==> src/rtl/mod_counter_if.sv <==
// rtl/mod_counter_if.sv - control/status bundle for mod_counter
//
// Purpose: groups the counter's control inputs and status outputs so they
// travel as one port. The driver side uses the master modport and the
// counter uses the slave modport.
//
// Signals:
//   en        count enable
//   up        direction, 1 = increment, 0 = decrement
//   oneshot   1 = stop at the terminal value instead of wrapping
//   load      synchronous load strobe
//   load_val  value written on load, WIDTH bits
//   cnt       registered count value, WIDTH bits
//   tc        registered terminal-count pulse
//   done      registered one-shot-finished flag
interface mod_counter_if #(
  parameter int unsigned WIDTH = 4
);
  logic             en;
  logic             up;
  logic             oneshot;
  logic             load;
  logic [WIDTH-1:0] load_val;
  logic [WIDTH-1:0] cnt;
  logic             tc;
  logic             done;

  modport master (
    output en, up, oneshot, load, load_val,
    input  cnt, tc, done
  );

  modport slave (
    input  en, up, oneshot, load, load_val,
    output cnt, tc, done
  );
endinterface

==> src/rtl/mod_counter.sv <==
// rtl/mod_counter.sv - modulo up/down counter with one-shot and optional prescaler
//
// Purpose: counts 0..MODULUS-1 up or down, wrapping or stopping at the
// terminal value, with a registered terminal-count pulse and done flag.
//
// Ports:
//   clk   single clock, all state changes on its rising edge
//   rst   synchronous active-high reset
//   bus   mod_counter_if.slave (en, up, oneshot, load, load_val in;
//         cnt, tc, done out)
//
// Configuration macro: MOD_COUNTER_PRESCALE_EN
//   defined   -> a 16-bit prescaler makes one step every PRESCALE enabled cycles
//   undefined -> PRESCALE is ignored and every enabled RUN cycle is a step
module mod_counter #(
  parameter int unsigned     WIDTH    = 4,
  parameter longint unsigned MODULUS  = 16,
  parameter int unsigned     PRESCALE = 1
) (
  input  logic          clk,
  input  logic          rst,
  mod_counter_if.slave  bus
);

  typedef enum logic {
    RUN  = 1'b0,
    HALT = 1'b1
  } state_t;

  // MODULUS is 64-bit so MODULUS = 2**32 is representable; MODULUS-1 always fits.
  localparam logic [WIDTH-1:0] MAX_VAL = WIDTH'(MODULUS - 64'd1);

  state_t           state, state_n;
  logic [WIDTH-1:0] cnt_q, cnt_n;
  logic             tc_q, tc_n;
  logic             done_q, done_n;

  logic             counting;
  logic             step;
  logic [WIDTH-1:0] load_clamped;
  logic [WIDTH-1:0] terminal;

  assign counting     = (state == RUN) && bus.en;
  assign load_clamped = (64'(bus.load_val) >= MODULUS) ? MAX_VAL : bus.load_val;
  assign terminal     = bus.up ? MAX_VAL : '0;

`ifdef MOD_COUNTER_PRESCALE_EN
  localparam logic [15:0] PS_LAST = 16'(PRESCALE - 1);

  logic [15:0] ps_q, ps_n;

  // The step lands on the last enabled cycle of each interval.
  assign step = counting && (ps_q == PS_LAST);

  always_comb begin
    ps_n = ps_q;
    if (bus.load) begin
      ps_n = '0;
    end else if (step) begin
      ps_n = '0;
    end else if (counting) begin
      ps_n = ps_q + 16'd1;
    end
  end

  always_ff @(posedge clk) begin
    if (rst) begin
      ps_q <= '0;
    end else begin
      ps_q <= ps_n;
    end
  end
`else
  logic unused_prescale;
  assign unused_prescale = ^PRESCALE;
  assign step            = counting;
`endif

  // Next-state and outputs; load outranks a step taken in the same cycle.
  always_comb begin
    state_n = state;
    cnt_n   = cnt_q;
    tc_n    = 1'b0;
    done_n  = done_q;
    if (bus.load) begin
      state_n = RUN;
      cnt_n   = load_clamped;
      done_n  = 1'b0;
    end else if (step) begin
      if (cnt_q == terminal) begin
        tc_n = 1'b1;
        if (bus.oneshot) begin
          state_n = HALT;
          done_n  = 1'b1;
        end else begin
          cnt_n = bus.up ? '0 : MAX_VAL;
        end
      end else begin
        cnt_n = bus.up ? cnt_q + 1'b1 : cnt_q - 1'b1;
      end
    end
  end

  always_ff @(posedge clk) begin
    if (rst) begin
      state  <= RUN;
      cnt_q  <= '0;
      tc_q   <= 1'b0;
      done_q <= 1'b0;
    end else begin
      state  <= state_n;
      cnt_q  <= cnt_n;
      tc_q   <= tc_n;
      done_q <= done_n;
    end
  end

  assign bus.cnt  = cnt_q;
  assign bus.tc   = tc_q;
  assign bus.done = done_q;

endmodule

==> src/flat_wrapper.sv <==
// flat-port wrapper written by rule: the top's interface ports become plain ports
module mod_counter_flat 
#(
  parameter int unsigned     WIDTH    = 4,
  parameter longint unsigned MODULUS  = 16,
  parameter int unsigned     PRESCALE = 1
)
  (clk, rst, bus_en, bus_up, bus_oneshot, bus_load, bus_load_val, bus_cnt, bus_tc, bus_done);
  mod_counter_if #(.WIDTH(WIDTH)) bus_i ();
  input  logic clk;
  input  logic rst;
  input wire logic [$bits(bus_i.en)-1:0] bus_en;
  input wire logic [$bits(bus_i.up)-1:0] bus_up;
  input wire logic [$bits(bus_i.oneshot)-1:0] bus_oneshot;
  input wire logic [$bits(bus_i.load)-1:0] bus_load;
  input wire logic [$bits(bus_i.load_val)-1:0] bus_load_val;
  output wire logic [$bits(bus_i.cnt)-1:0] bus_cnt;
  output wire logic [$bits(bus_i.tc)-1:0] bus_tc;
  output wire logic [$bits(bus_i.done)-1:0] bus_done;
  assign bus_i.en = bus_en;
  assign bus_i.up = bus_up;
  assign bus_i.oneshot = bus_oneshot;
  assign bus_i.load = bus_load;
  assign bus_i.load_val = bus_load_val;
  assign bus_cnt = bus_i.cnt;
  assign bus_tc = bus_i.tc;
  assign bus_done = bus_i.done;
  mod_counter #(.WIDTH(WIDTH), .MODULUS(MODULUS), .PRESCALE(PRESCALE)) u_core (.clk(clk), .rst(rst), .bus(bus_i));
endmodule
==> config.mk <==
export PLATFORM = asap7
export DESIGN_NAME = mod_counter_flat
export DESIGN_NICKNAME = d
export VERILOG_FILES = /design/src/rtl/mod_counter_if.sv /design/src/rtl/mod_counter.sv /design/src/flat_wrapper.sv
export SDC_FILE = /design/constraint.sdc
export NUM_CORES = 1
export LEC_CHECK = 0
export BUFFER_PORTS_ARGS = -buffer_cell BUFx2_ASAP7_75t_R
export CORE_AREA = 1 1 5.1 5.3
export CORNER = BC
export CTS_CLUSTER_SIZE = 30
export DETAILED_ROUTE_END_ITERATION = 10
export DIE_AREA = 0 0 6.1 6.3
export PLACE_DENSITY_LB_ADDON = 0.12
export SLEW_MARGIN = 25
export SYNTH_ARGS = -nofsm -noshare
export SYNTH_HDL_FRONTEND = slang
export SYNTH_SLANG_ARGS = --single-unit
==> constraint.sdc <==
# times in ps, capacitances in fF
create_clock -name clk -period 170 [get_ports clk]
set_clock_uncertainty 15 [all_clocks]
set_input_delay 0 -clock clk [delete_from_list [all_inputs] [get_ports clk]]
set_output_delay 0 -clock clk [all_outputs]
set_load 10 [all_outputs]
Word-level counts from Yosys, hierarchy flattened
Cells that the tools add are included.
{"block": "word_totals", "wordCells": 23, "out_inout_bits": 6, "reg_bits": 6, "input_bits": 10}
{"block": "op_classes", "add_sub_neg": 2, "n_mux": 8, "bitwise": 2, "n_eq_ne": 2, "n_reduce_logical": 6}
{"operator": "$mux 4", "n": 7}
{"operator": "$add 4x1->4 const B", "n": 1}
{"operator": "$eq 4x4->1", "n": 1}
{"operator": "$sub 4x1->4 const B", "n": 1}
{"operator": "$ne 3x3->1 const B", "n": 1}
{"operator": "$reduce_and 3->1", "n": 1}
{"operator": "$reduce_or 3->1", "n": 1}
{"operator": "$not 1->1", "n": 2}
{"operator": "$reduce_and 2->1", "n": 1}
{"operator": "$reduce_bool 2->1", "n": 1}
{"operator": "$reduce_or 2->1", "n": 1}
{"operator": "$logic_and 1x1->1", "n": 1}
{"operator": "$mux 1", "n": 1}

Longest topological paths before layout
Gate-level depths: netlist of the first run.
{"block": "depth", "ltp_word": 5, "depth_mapped": 6, "ltp_nobuf": 6}

Worst setup path after synthesis of the first run
OpenSTA, ideal clock, no wires.
{"block": "synth_timing", "path_type": "register -> register", "startpoint": "register u_core.cnt_q[2] (netlist: u_core.bus.cnt[2])", "endpoint": "register u_core.cnt_q[1] (netlist: u_core.bus.cnt[1])", "required_time_ps": 144.9, "arrival_ps": 184.9, "synth_period_minus_slack_ps": 210.0, "setup_time_ps": 10.1, "path_buffers": 0, "slack_ps": -40.0, "stages_incl_launch_ff": 6, "path_cell_list": "DFFHQNx1 INVx1 OR5x2 AND3x2 OR3x1 OA211x2"}
{"block": "synth_via", "elab_chain_len": 4, "word_cells_on_any_way": 6, "classes_between": "2 x eq/ne; 3 x mux; 1 x reduce/logical"}
{"element": "from (decl)", "line": "mod_counter.sv:34", "text": "logic [WIDTH-1:0] cnt_q, cnt_n;"}
{"element": "from (signal assigned)", "line": "mod_counter.sv:112", "text": "cnt_q <= cnt_n;"}
{"element": "$eq 4x4->1 *", "line": "mod_counter.sv:90", "text": "if (cnt_q == terminal) begin"}
{"element": "$mux 4", "line": "mod_counter.sv:90"}
{"element": "$mux 4", "line": "mod_counter.sv:89", "text": "end else if (step) begin"}
{"element": "$mux 4", "line": "mod_counter.sv:85", "text": "if (bus.load) begin"}
Mark *: on every way between the ends. The rest lies on a longest branch, timed or not. The select of a mux whose other input is x is not followed.
A chain may end at the register's enable or synchronous reset.

Final worst setup path of the first run
{"block": "layout_timing", "startpoint": "register u_core.cnt_q[0] (netlist: u_core.bus.cnt[0])", "endpoint": "register u_core.cnt_q[1] (netlist: u_core.bus.cnt[1])"}
{"block": "layout_via", "elab_chain_len": 5, "word_cells_on_any_way": 9, "classes_between": "2 x add/sub; 2 x eq/ne; 4 x mux; 1 x reduce/logical"}
{"element": "$sub 4x1->4 or $add 4x1->4 (tied branches)", "line": "mod_counter.sv:99", "text": "cnt_n = bus.up ? cnt_q + 1'b1 : cnt_q - 1'b1;"}
{"element": "$mux 4", "line": "mod_counter.sv:99"}
{"element": "$mux 4", "line": "mod_counter.sv:90"}
{"element": "$mux 4", "line": "mod_counter.sv:89"}
{"element": "$mux 4", "line": "mod_counter.sv:85"}
Several ways; a longest one is shown, not always the timed one. The select of a mux whose other input is x is not followed.

==> impl_metrics.ini, run 1 <==
[routing]
initialDrtViolationCount = 1
wl_um = 149
viasPerCell = 5.38
vias = 673
drtPass1Iterations = 2
wire_per_inst_um = 1.19
drc_errors = 0
ant_nets = 0

[floorplan]
die_h_um = 6.30
fp.coreArea_um2 = 16.4
row_count = 15
io_pins = 16
dieArea_um2 = 38.4
die_w_um = 6.10
start_util_pct = 40.1

[synthesis]
synth_warnings = 1
syn_inst = 58
yosys.area.top_type = DFFHQNx1
synth_comb_area_leader = simple AND/OR/NAND/NOR gates
synth-compound-area-share_pct = 17.1
synth-simple-area-share_pct = 37.9
synth.cell_area_um2 = 6.58
synth_xor_area_share_pct = 4.88
synth.distinct_cells = 24
syn_nets = 69
syn_avg_cell_area_um2 = 0.113
synth-seq-area-share_pct = 26.6
synth_seq_cells = 6
synthAdderAreaFrac_pct = 3.10
synth_top_cell_area_share_pct = 26.6
synth_area_leaders = DFFHQNx1 27%, AND4x1 7.8%, OA21x2 7.8%, INVx1 6.0%, NAND2x1 5.3%

[layout]
areaGrowthSynthToFinish_pct = 55.9
diodes = 0
num-fill-cells = 100
nets = 108
seq_area_um2 = 1.75
final_cells = 125
multiInputGateArea_um2 = 4.14
drive_gt1_share_pct = 58.9

[timing]
fin_ws_ps = -20.3
hold_viol_final = 0
fmax_mhz = 5250
period_share_pct = 112
slew_violations = 0
fin_crit_ps = 190
slew_headroom_pct = 88.3
finalSetupViolations = 5
worstMarginPinSlew_ps = 37.4
rsz0062_at_grt = true

[placed_design]
dp_hpwl_um = 111
gp_congestion = 0.483
place.port_buffers = 15
pre_cts_ws_ps = -26.6
placedCellCount = 110

[power]
power.share.clock_pct = 22.5
switchingPower_mw = 0.0677
comb_power_share_pct = 45.0
power_density_nw_per_um2 = 19000
p_int_mw = 0.127
p_seq_share_pct = 32.5
vdd_drop_max_mv = 4.46
power.leakage_nw = 6.62
p_sw_share_pct = 34.9

[clocking]
htree_levels = 1
cts_buffer_depth = 2
clk_latency_ps = 27
clockRootBuffer = BUFx2
cts_tree = built
clk_pin_slew_ps = 10
clkSinkCount = 6
numCtsBuffers = 3
cts_resized = 0

[worst_setup_path]
worstPathRequired_ps = 179
cp_num_buf_inv = 0
critPathMaxFanout = 4
cp-end-kind = register
critical-path-slowest-cell = DFFHQNx1
path_delay_family = simple AND/OR/NAND/NOR gates
cp_cell_sequence = OR2x2 -> OR5x1 -> AND3x2 -> OR3x1 -> OA211x2
crit_type = reg -> reg
cpPeakStageDelay_ps = 46
start_kind = register
worstPathArrival_ps = 200

[global_route]
grt_pass1_wl_um = 255
grt_start_max_net_pins = 11
grt_use_m2_pct = 9.57
m4_usage_pct = 3.56
grt_use_m3_pct = 10.7
grt.total_usage_pct = 5.39
grt_overflow_total = 0
grt_pass1_vias = 674
top_usage_layer = M3

[hold_path]
hold_path.class = in -> reg

[run]
maxCapViolCount = 0

[run_status]
run_status = finished with violations
violations = setup timing
[synthesized netlist by cell type]
library cell	n
INVx1	9
DFFHQNx1	6
AND4x1	5
OA21x2	5
NAND2x1	4
NOR2x1	4
OR3x1	4
AO21x1	3
AND3x1	2
OA211x2	2
AND2x2	1
AND3x2	1
AOI21x1	1
BUFx6f	1
FAx1	1
INVx2	1
INVx4	1
OR2x2	1
OR3x4	1
OR4x1	1
OR5x1	1
OR5x2	1
XNOR2x2	1
XOR2x2	1
[sequential cells by signal (all words and copies together) (netlist names)]
register and count:
u_core.bus.cnt 4, u_core.bus.tc 1, u_core.state 1
[worst reg2reg max path: stages, from the launching register on]
cell,delay [ps]
DFFHQNx1,46
OR2x2,22
OR5x1,40
AND3x2,20
OR3x1,20
OA211x2,25
[placed cells by master (no fill, tap or decap)]
cell type,instances
OR5x2,1
AND3x1,2
AO21x1,3
AND2x2,1
INVx2,2
INVx3,1
OA21x2,5
DFFHQNx1,6
OA211x2,2
OR2x2,1
AND4x1,5
FAx1,1
INVx4,1
NAND2x1,4
XOR2x2,1
OR5x1,1
AND3x2,1
AOI21x1,1
BUFx2,29
OR3x4,1
NOR2x1,4
XNOR2x2,1
BUFx3,9
OR4x1,1
OR3x1,4
INVx1,7
[metrics by stage]
step	setup TNS [ps]	area, um2	hold slack (ps)	power (mW)	utilization (%)
final	-62.6	10.2	0.223	0.194	62.5
after global routing	-77.0	10.2	1.19	0.200	62.5
after CTS	-63.2	10.2	0.165	0.194	62.5
after detailed placement	-97.0	9.14	12.0	0.145	55.7
after global placement	-94.0	9.14	11.6	0.145	55.7
after floorplan	-99.9	6.62	-2.75	0.122	-
[power groups by stage]
stage	registers, mW	clock network, mW	logic [mW]
2_1_floorplan	0.0653	0	0.0569
3_3_place_gp	0.0645	0	0.0802
3_5_place_dp	0.0645	0	0.0802
4_1_cts	0.0632	0.0433	0.0873
5_1_grt	0.0634	0.0461	0.0903
6_report	0.0632	0.0437	0.0874
[metal layers]
metal | vias to the layer above | routed length, um
M1 | 273 | -
M7 | - | 0
M6 | 0 | 0
M4 | 15 | 12
M5 | 0 | 9
M2 | 351 | 52
M3 | 34 | 75
[timing repair]
action	CTS	global route
pin swaps	5	1
endpoints found under the hold margin	6	0
endpoints found under the setup margin	6	6
hold buffers	11	0
setup buffers	1	0
[layout make-up]
class                           instances  area share [%]
Timing Repair Buffer                   35            26.2
Multi-Input combinational cell         40            40.4
Sequential cell                         6            17.1
Inverter                               11            5.69
Tap cell                               30            8.53
Clock buffer                            3            2.13
[logic make-up (layout without fill, tap and decap cells)]
| logic type | after synthesis | count (layout) |
|---|---|---|
| adders and majority gates | 1 | 1 |
| DFF | 6 | 6 |
| xor gates and xnor gates | 2 | 2 |
| buffers and inverters | 12 | 49 |
| AOI/OAI and AO/OA | 11 | 11 |
| and+or+nand+nor | 26 | 26 |
[worst paths after layout]
kind	start	endpoint	slack, ps	cells after the start
worst min register to register	u_core.state	u_core.state	43	3
worst max-delay path	u_core.bus.cnt[0]	u_core.bus.cnt[1]	-20	5
worst min-delay path	rst	u_core.bus.tc	0.2	4
worst max register to register	u_core.bus.cnt[0]	u_core.bus.cnt[1]	-20	5
Note: power is estimated with default switching activity, not from simulation.
==> inputs of run 2 (changes only) <==
- clock period: 170 -> 180 ps (I/O delays scaled with it)
==> run 2 against run 1 <==
The flow still finishes with violations (setup timing). Flip-flop and latch count stayed put. Global-route usage is 0.27 points lower. Cell count is 0.80% lower. Design area is 1.1% lower. Combinational power is 7.6% lower. Power is 7.2% lower.
==> impl_metrics.ini, run 2 (synthesis gave the netlist of run 1 again) <==
[clocking]
cts_tree = built
clockRootBuffer = BUFx2
clkSinkCount = 6
clk_pin_slew_ps = 9
cts_buffer_depth = 2
htree_levels = 1
clk_latency_ps = 27
numCtsBuffers = 3

[layout]
drive_gt1_share_pct = 57.4
areaGrowthSynthToFinish_pct = 54.1
final_cell_mix = 30 x BUFx2, 8 x INVx1, 7 x BUFx3
final_common_cell = BUFx2
num-fill-cells = 104
seq_area_um2 = 1.75
multiInputGateArea_um2 = 4.14
final_cells = 124
design_area_um2 = 10.1
nets = 107
diodes = 0
largest_reg_flops = 4

[worst_setup_path]
critPathMaxFanout = 4
rr_startpoint = u_core.bus.cnt[0]
reg2reg_to = u_core.bus.cnt[1]
worstPathArrival_ps = 199
crit_type = reg -> reg
cp-end-kind = register
cp-endpoint = u_core.bus.cnt[1]
rr_worst_depth = 5
crit_path_start = u_core.bus.cnt[0]
worstPathRequired_ps = 189
rrSetupSlack_ps = -10
start_kind = register

[timing]
period_share_pct = 106
worstMarginPinSlew_ps = 37.2
hold_viol_final = 0
hold_ws_ps = 3.56
finalSetupViolations = 4
slew_headroom_pct = 88.4
slew_violations = 0
rsz0062_at_grt = true
fin_crit_ps = 190
fin_ws_ps = -10.1
setup_tns_ps = -21.1
fmax_mhz = 5260

[routing]
vias = 659
ant_nets = 0
drc_errors = 0
wire_per_inst_um = 1.13
drtPass1Iterations = 2
wl_um = 140
initialDrtViolationCount = 5
viasPerCell = 5.31

[global_route]
grt_overflow_total = 0
grt.total_usage_pct = 5.12
grt_start_max_net_pins = 11
grt_pass1_wl_um = 248
grt_pass1_vias = 669

[hold_path]
hold_path.class = in -> reg

[run_status]
violations = setup timing
run_status = finished with violations

[placed_design]
gp_congestion = 0.484
dp_hpwl_um = 108
place_area_um2 = 8.95
placedCellCount = 108
place.port_buffers = 15

[floorplan]
die_h_um = 6.30
io_pins = 16
dieArea_um2 = 38.4
die_w_um = 6.10
fp.coreArea_um2 = 16.4
row_count = 15
start_util_pct = 40.1

[power]
power_density_nw_per_um2 = 17800
vdd_drop_max_mv = 5.06
power.leakage_nw = 6.46

[run]
maxCapViolCount = 0
run 2: cell types whose count changed in the layout (fill, tap and decap cells not counted), sizes merged:
cell | before | now
BUF | 38 | 37
run 2: area by class of cell:
type / instances / share of cell area [%]
inverters: 11 / 5.61
clock buffers: 3 / 2.16
well taps: 30 / 8.63
multi-input cells: 40 / 40.9
repair buffers: 34 / 25.5
flip-flops and latches: 6 / 17.3
run 2: worst min-delay path by stage:
stage                                from           endpoint  slack (ps)  cells after the start
final                              bus_en      u_core.bus.tc           4                      4
after global placement             bus_en       u_core.state          12                      3
after floorplan                       rst       u_core.state          -3                      2
after detailed placement           bus_en       u_core.state          12                      3
after CTS                          bus_en      u_core.bus.tc           3                      4
after global routing      bus_load_val[1]  u_core.bus.cnt[1]           3                      4
run 2: per-stage QoR:
| step | total power [mW] | worst slack [ps] | util [%] |
|---|---|---|---|
| after floorplan | 0.115 | -23.0 | - |
| after global placement | 0.135 | -16.5 | 54.6 |
| after detailed placement | 0.135 | -18.0 | 54.6 |
| after CTS | 0.181 | -9.29 | 61.8 |
| after global routing | 0.186 | -11.6 | 61.8 |
| final | 0.180 | -10.1 | 61.8 |
run 2: routing by layer:
| metal | vias to the layer above | routed length, um | track usage, % |
|---|---|---|---|
| M1 | 271 | - | - |
| M2 | 346 | 49 | 9.26 |
| M3 | 29 | 71 | 10.5 |
| M4 | 13 | 12 | 3.44 |
| M5 | 0 | 7 | 1.85 |
| M6 | 0 | 0 | 0 |
| M7 | - | 0 | 0 |
run 2: critical path: stages, from the launching register on:
cell,delay [ps]
DFFHQNx1,46
OR2x2,22
OR5x1,40
AND3x2,18
OR3x1,19
OA211x2,26
run 2: repair_timing:
action | CTS | global route
gates resized for setup | 0 | 0
endpoints found under the hold margin | 6 | 0
endpoints found under the setup margin | 4 | 4
setup buffers | 1 | 0
hold buffers | 12 | 0
pin swaps | 5 | 0
run 2: power by group:
part / switching, mW / internal (mW)
registers: 0.00391 / 0.0556
clock network: 0.0180 / 0.0221
logic: 0.0404 / 0.0404
==> inputs of run 3 (changes only) <==
- REMOVE_ABC_BUFFERS: unset -> 1
- TNS_END_PERCENT: unset -> 100
==> run 3 against run 2 <==
The run still ends with setup timing unresolved. Critical path depth grew 1. Sequential power about the same. Clock power hardly changed. Largest cell class unchanged. Highest routed layer unchanged.
==> impl_metrics.ini, run 3 (synthesis gave the netlist of run 1 again) <==
[clocking]
clkSinkCount = 6
cts_buffer_depth = 2
numCtsBuffers = 3
clk_latency_ps = 26
htree_levels = 1
cts_tree = built
clockRootBuffer = BUFx2
clk_pin_slew_ps = 9

[timing]
fin_ws_ps = -7.74
rsz0062_at_grt = true
fin_crit_ps = 188
hold_viol_final = 0
period_share_pct = 104
slew_violations = 0
worstMarginPinSlew_ps = 39.1
finalSetupViolations = 4
slew_headroom_pct = 87.8
fmax_mhz = 5330

[layout]
areaGrowthSynthToFinish_pct = 58.7
nets = 110
design_area_um2 = 10.4
final_cell_mix = 29 x BUFx2, 10 x BUFx3, 9 x INVx1
final_common_cell = BUFx2
drive_gt1_share_pct = 57.7
largest_reg_flops = 4
diodes = 0
fin_util_pct = 63.6

[power]
p_int_mw = 0.122
comb_power_share_pct = 46.4
p_seq_share_pct = 31.9
power.share.clock_pct = 21.7
p_sw_share_pct = 34.3
vdd_drop_max_mv = 4.93
power_density_nw_per_um2 = 17800
power.leakage_nw = 6.90
switchingPower_mw = 0.0637

[routing]
vias = 664
viasPerCell = 5.23
drc_errors = 0
drtPass1Iterations = 2
initialDrtViolationCount = 2
wl_um = 158
ant_nets = 0
wire_per_inst_um = 1.24

[worst_setup_path]
rr_worst_depth = 6
critPathMaxFanout = 4
start_kind = register
crit_type = reg -> reg
worstPathRequired_ps = 188
cp-end-kind = register
worstPathArrival_ps = 196

[floorplan]
io_pins = 16
die_h_um = 6.30
start_util_pct = 40.1
dieArea_um2 = 38.4
die_w_um = 6.10
row_count = 15
fp.coreArea_um2 = 16.4

[placed_design]
gp_congestion = 0.522
dp_hpwl_um = 120
place.port_buffers = 15
place_area_um2 = 9.01

[global_route]
grt_start_max_net_pins = 11
grt_pass1_wl_um = 258
m4_usage_pct = 3.56
top_usage_layer = M3
grt_pass1_vias = 675
grt.total_usage_pct = 5.43
grt_use_m3_pct = 12.0
grt_use_m2_pct = 8.91
grt_overflow_total = 0

[run_status]
run_status = finished with violations
violations = setup timing

[hold_path]
hold_path.class = in -> reg
min_path_cells = 4

[run]
maxCapViolCount = 0
-- run 3: layout make-up --
type / count / area (um2)
Multi-Input combinational cell: 40 / 4.14
Timing Repair Buffer: 37 / 2.92
Inverter: 11 / 0.539
Tap cell: 30 / 0.875
Fill cell: 103 / 5.96
Clock buffer: 3 / 0.219
Sequential cell: 6 / 1.75
-- run 3: critical path, cell delays in order, from the launching register on --
cell	delay, ps
DFFHQNx1	44
INVx2	13
FAx1	19
XOR2x2	28
AND4x1	24
XNOR2x2	25
OA21x2	16
-- run 3: worst paths after layout --
check / start / slack [ps] / to
worst max-delay path: u_core.bus.cnt[0] / -8 / u_core.bus.cnt[2]
worst min-delay path: rst / 0.9 / u_core.state
worst max register to register: u_core.bus.cnt[0] / -8 / u_core.bus.cnt[2]
worst min register to register: u_core.state / 43 / u_core.state
-- run 3: what timing repair did --
action	4_1_cts	5_1_grt
setup buffers	3	1
pin swaps	4	7
hold endpoints to repair	6	0
setup endpoints to repair	4	3
resized for setup	0	1
hold buffers	11	0
-- run 3: power by group through the flow --
stage	Sequential, mW	Combinational [mW]	Clock [mW]
after floorplan	0.0611	0.0515	0
after global placement	0.0609	0.0743	0
after detailed placement	0.0609	0.0745	0
after CTS	0.0592	0.0839	0.0403
after global routing	0.0594	0.0886	0.0423
final	0.0592	0.0861	0.0403
-- run 3: stage by stage --
step	cells	setup slack (ps)	hold WS (ps)	total power [mW]	TNS, ps
CTS	126	-9.00	0.707	0.183	-15.3
finish	127	-7.74	0.862	0.186	-19.7
global route	127	-11.4	1.48	0.190	-33.7
detailed placement	109	-17.7	12.8	0.135	-45.4
global placement	109	-17.1	12.4	0.135	-42.7
floorplan	57	-30.0	-9.43	0.113	-113
-- run 3: metal layers --
metal  wire length (um)  vias to the layer above
M2                   51                      345
M6                    0                        0
M3                   84                       31
M5                    5                        0
M4                   17                       11
M7                    0                        -
M1                    -                      277
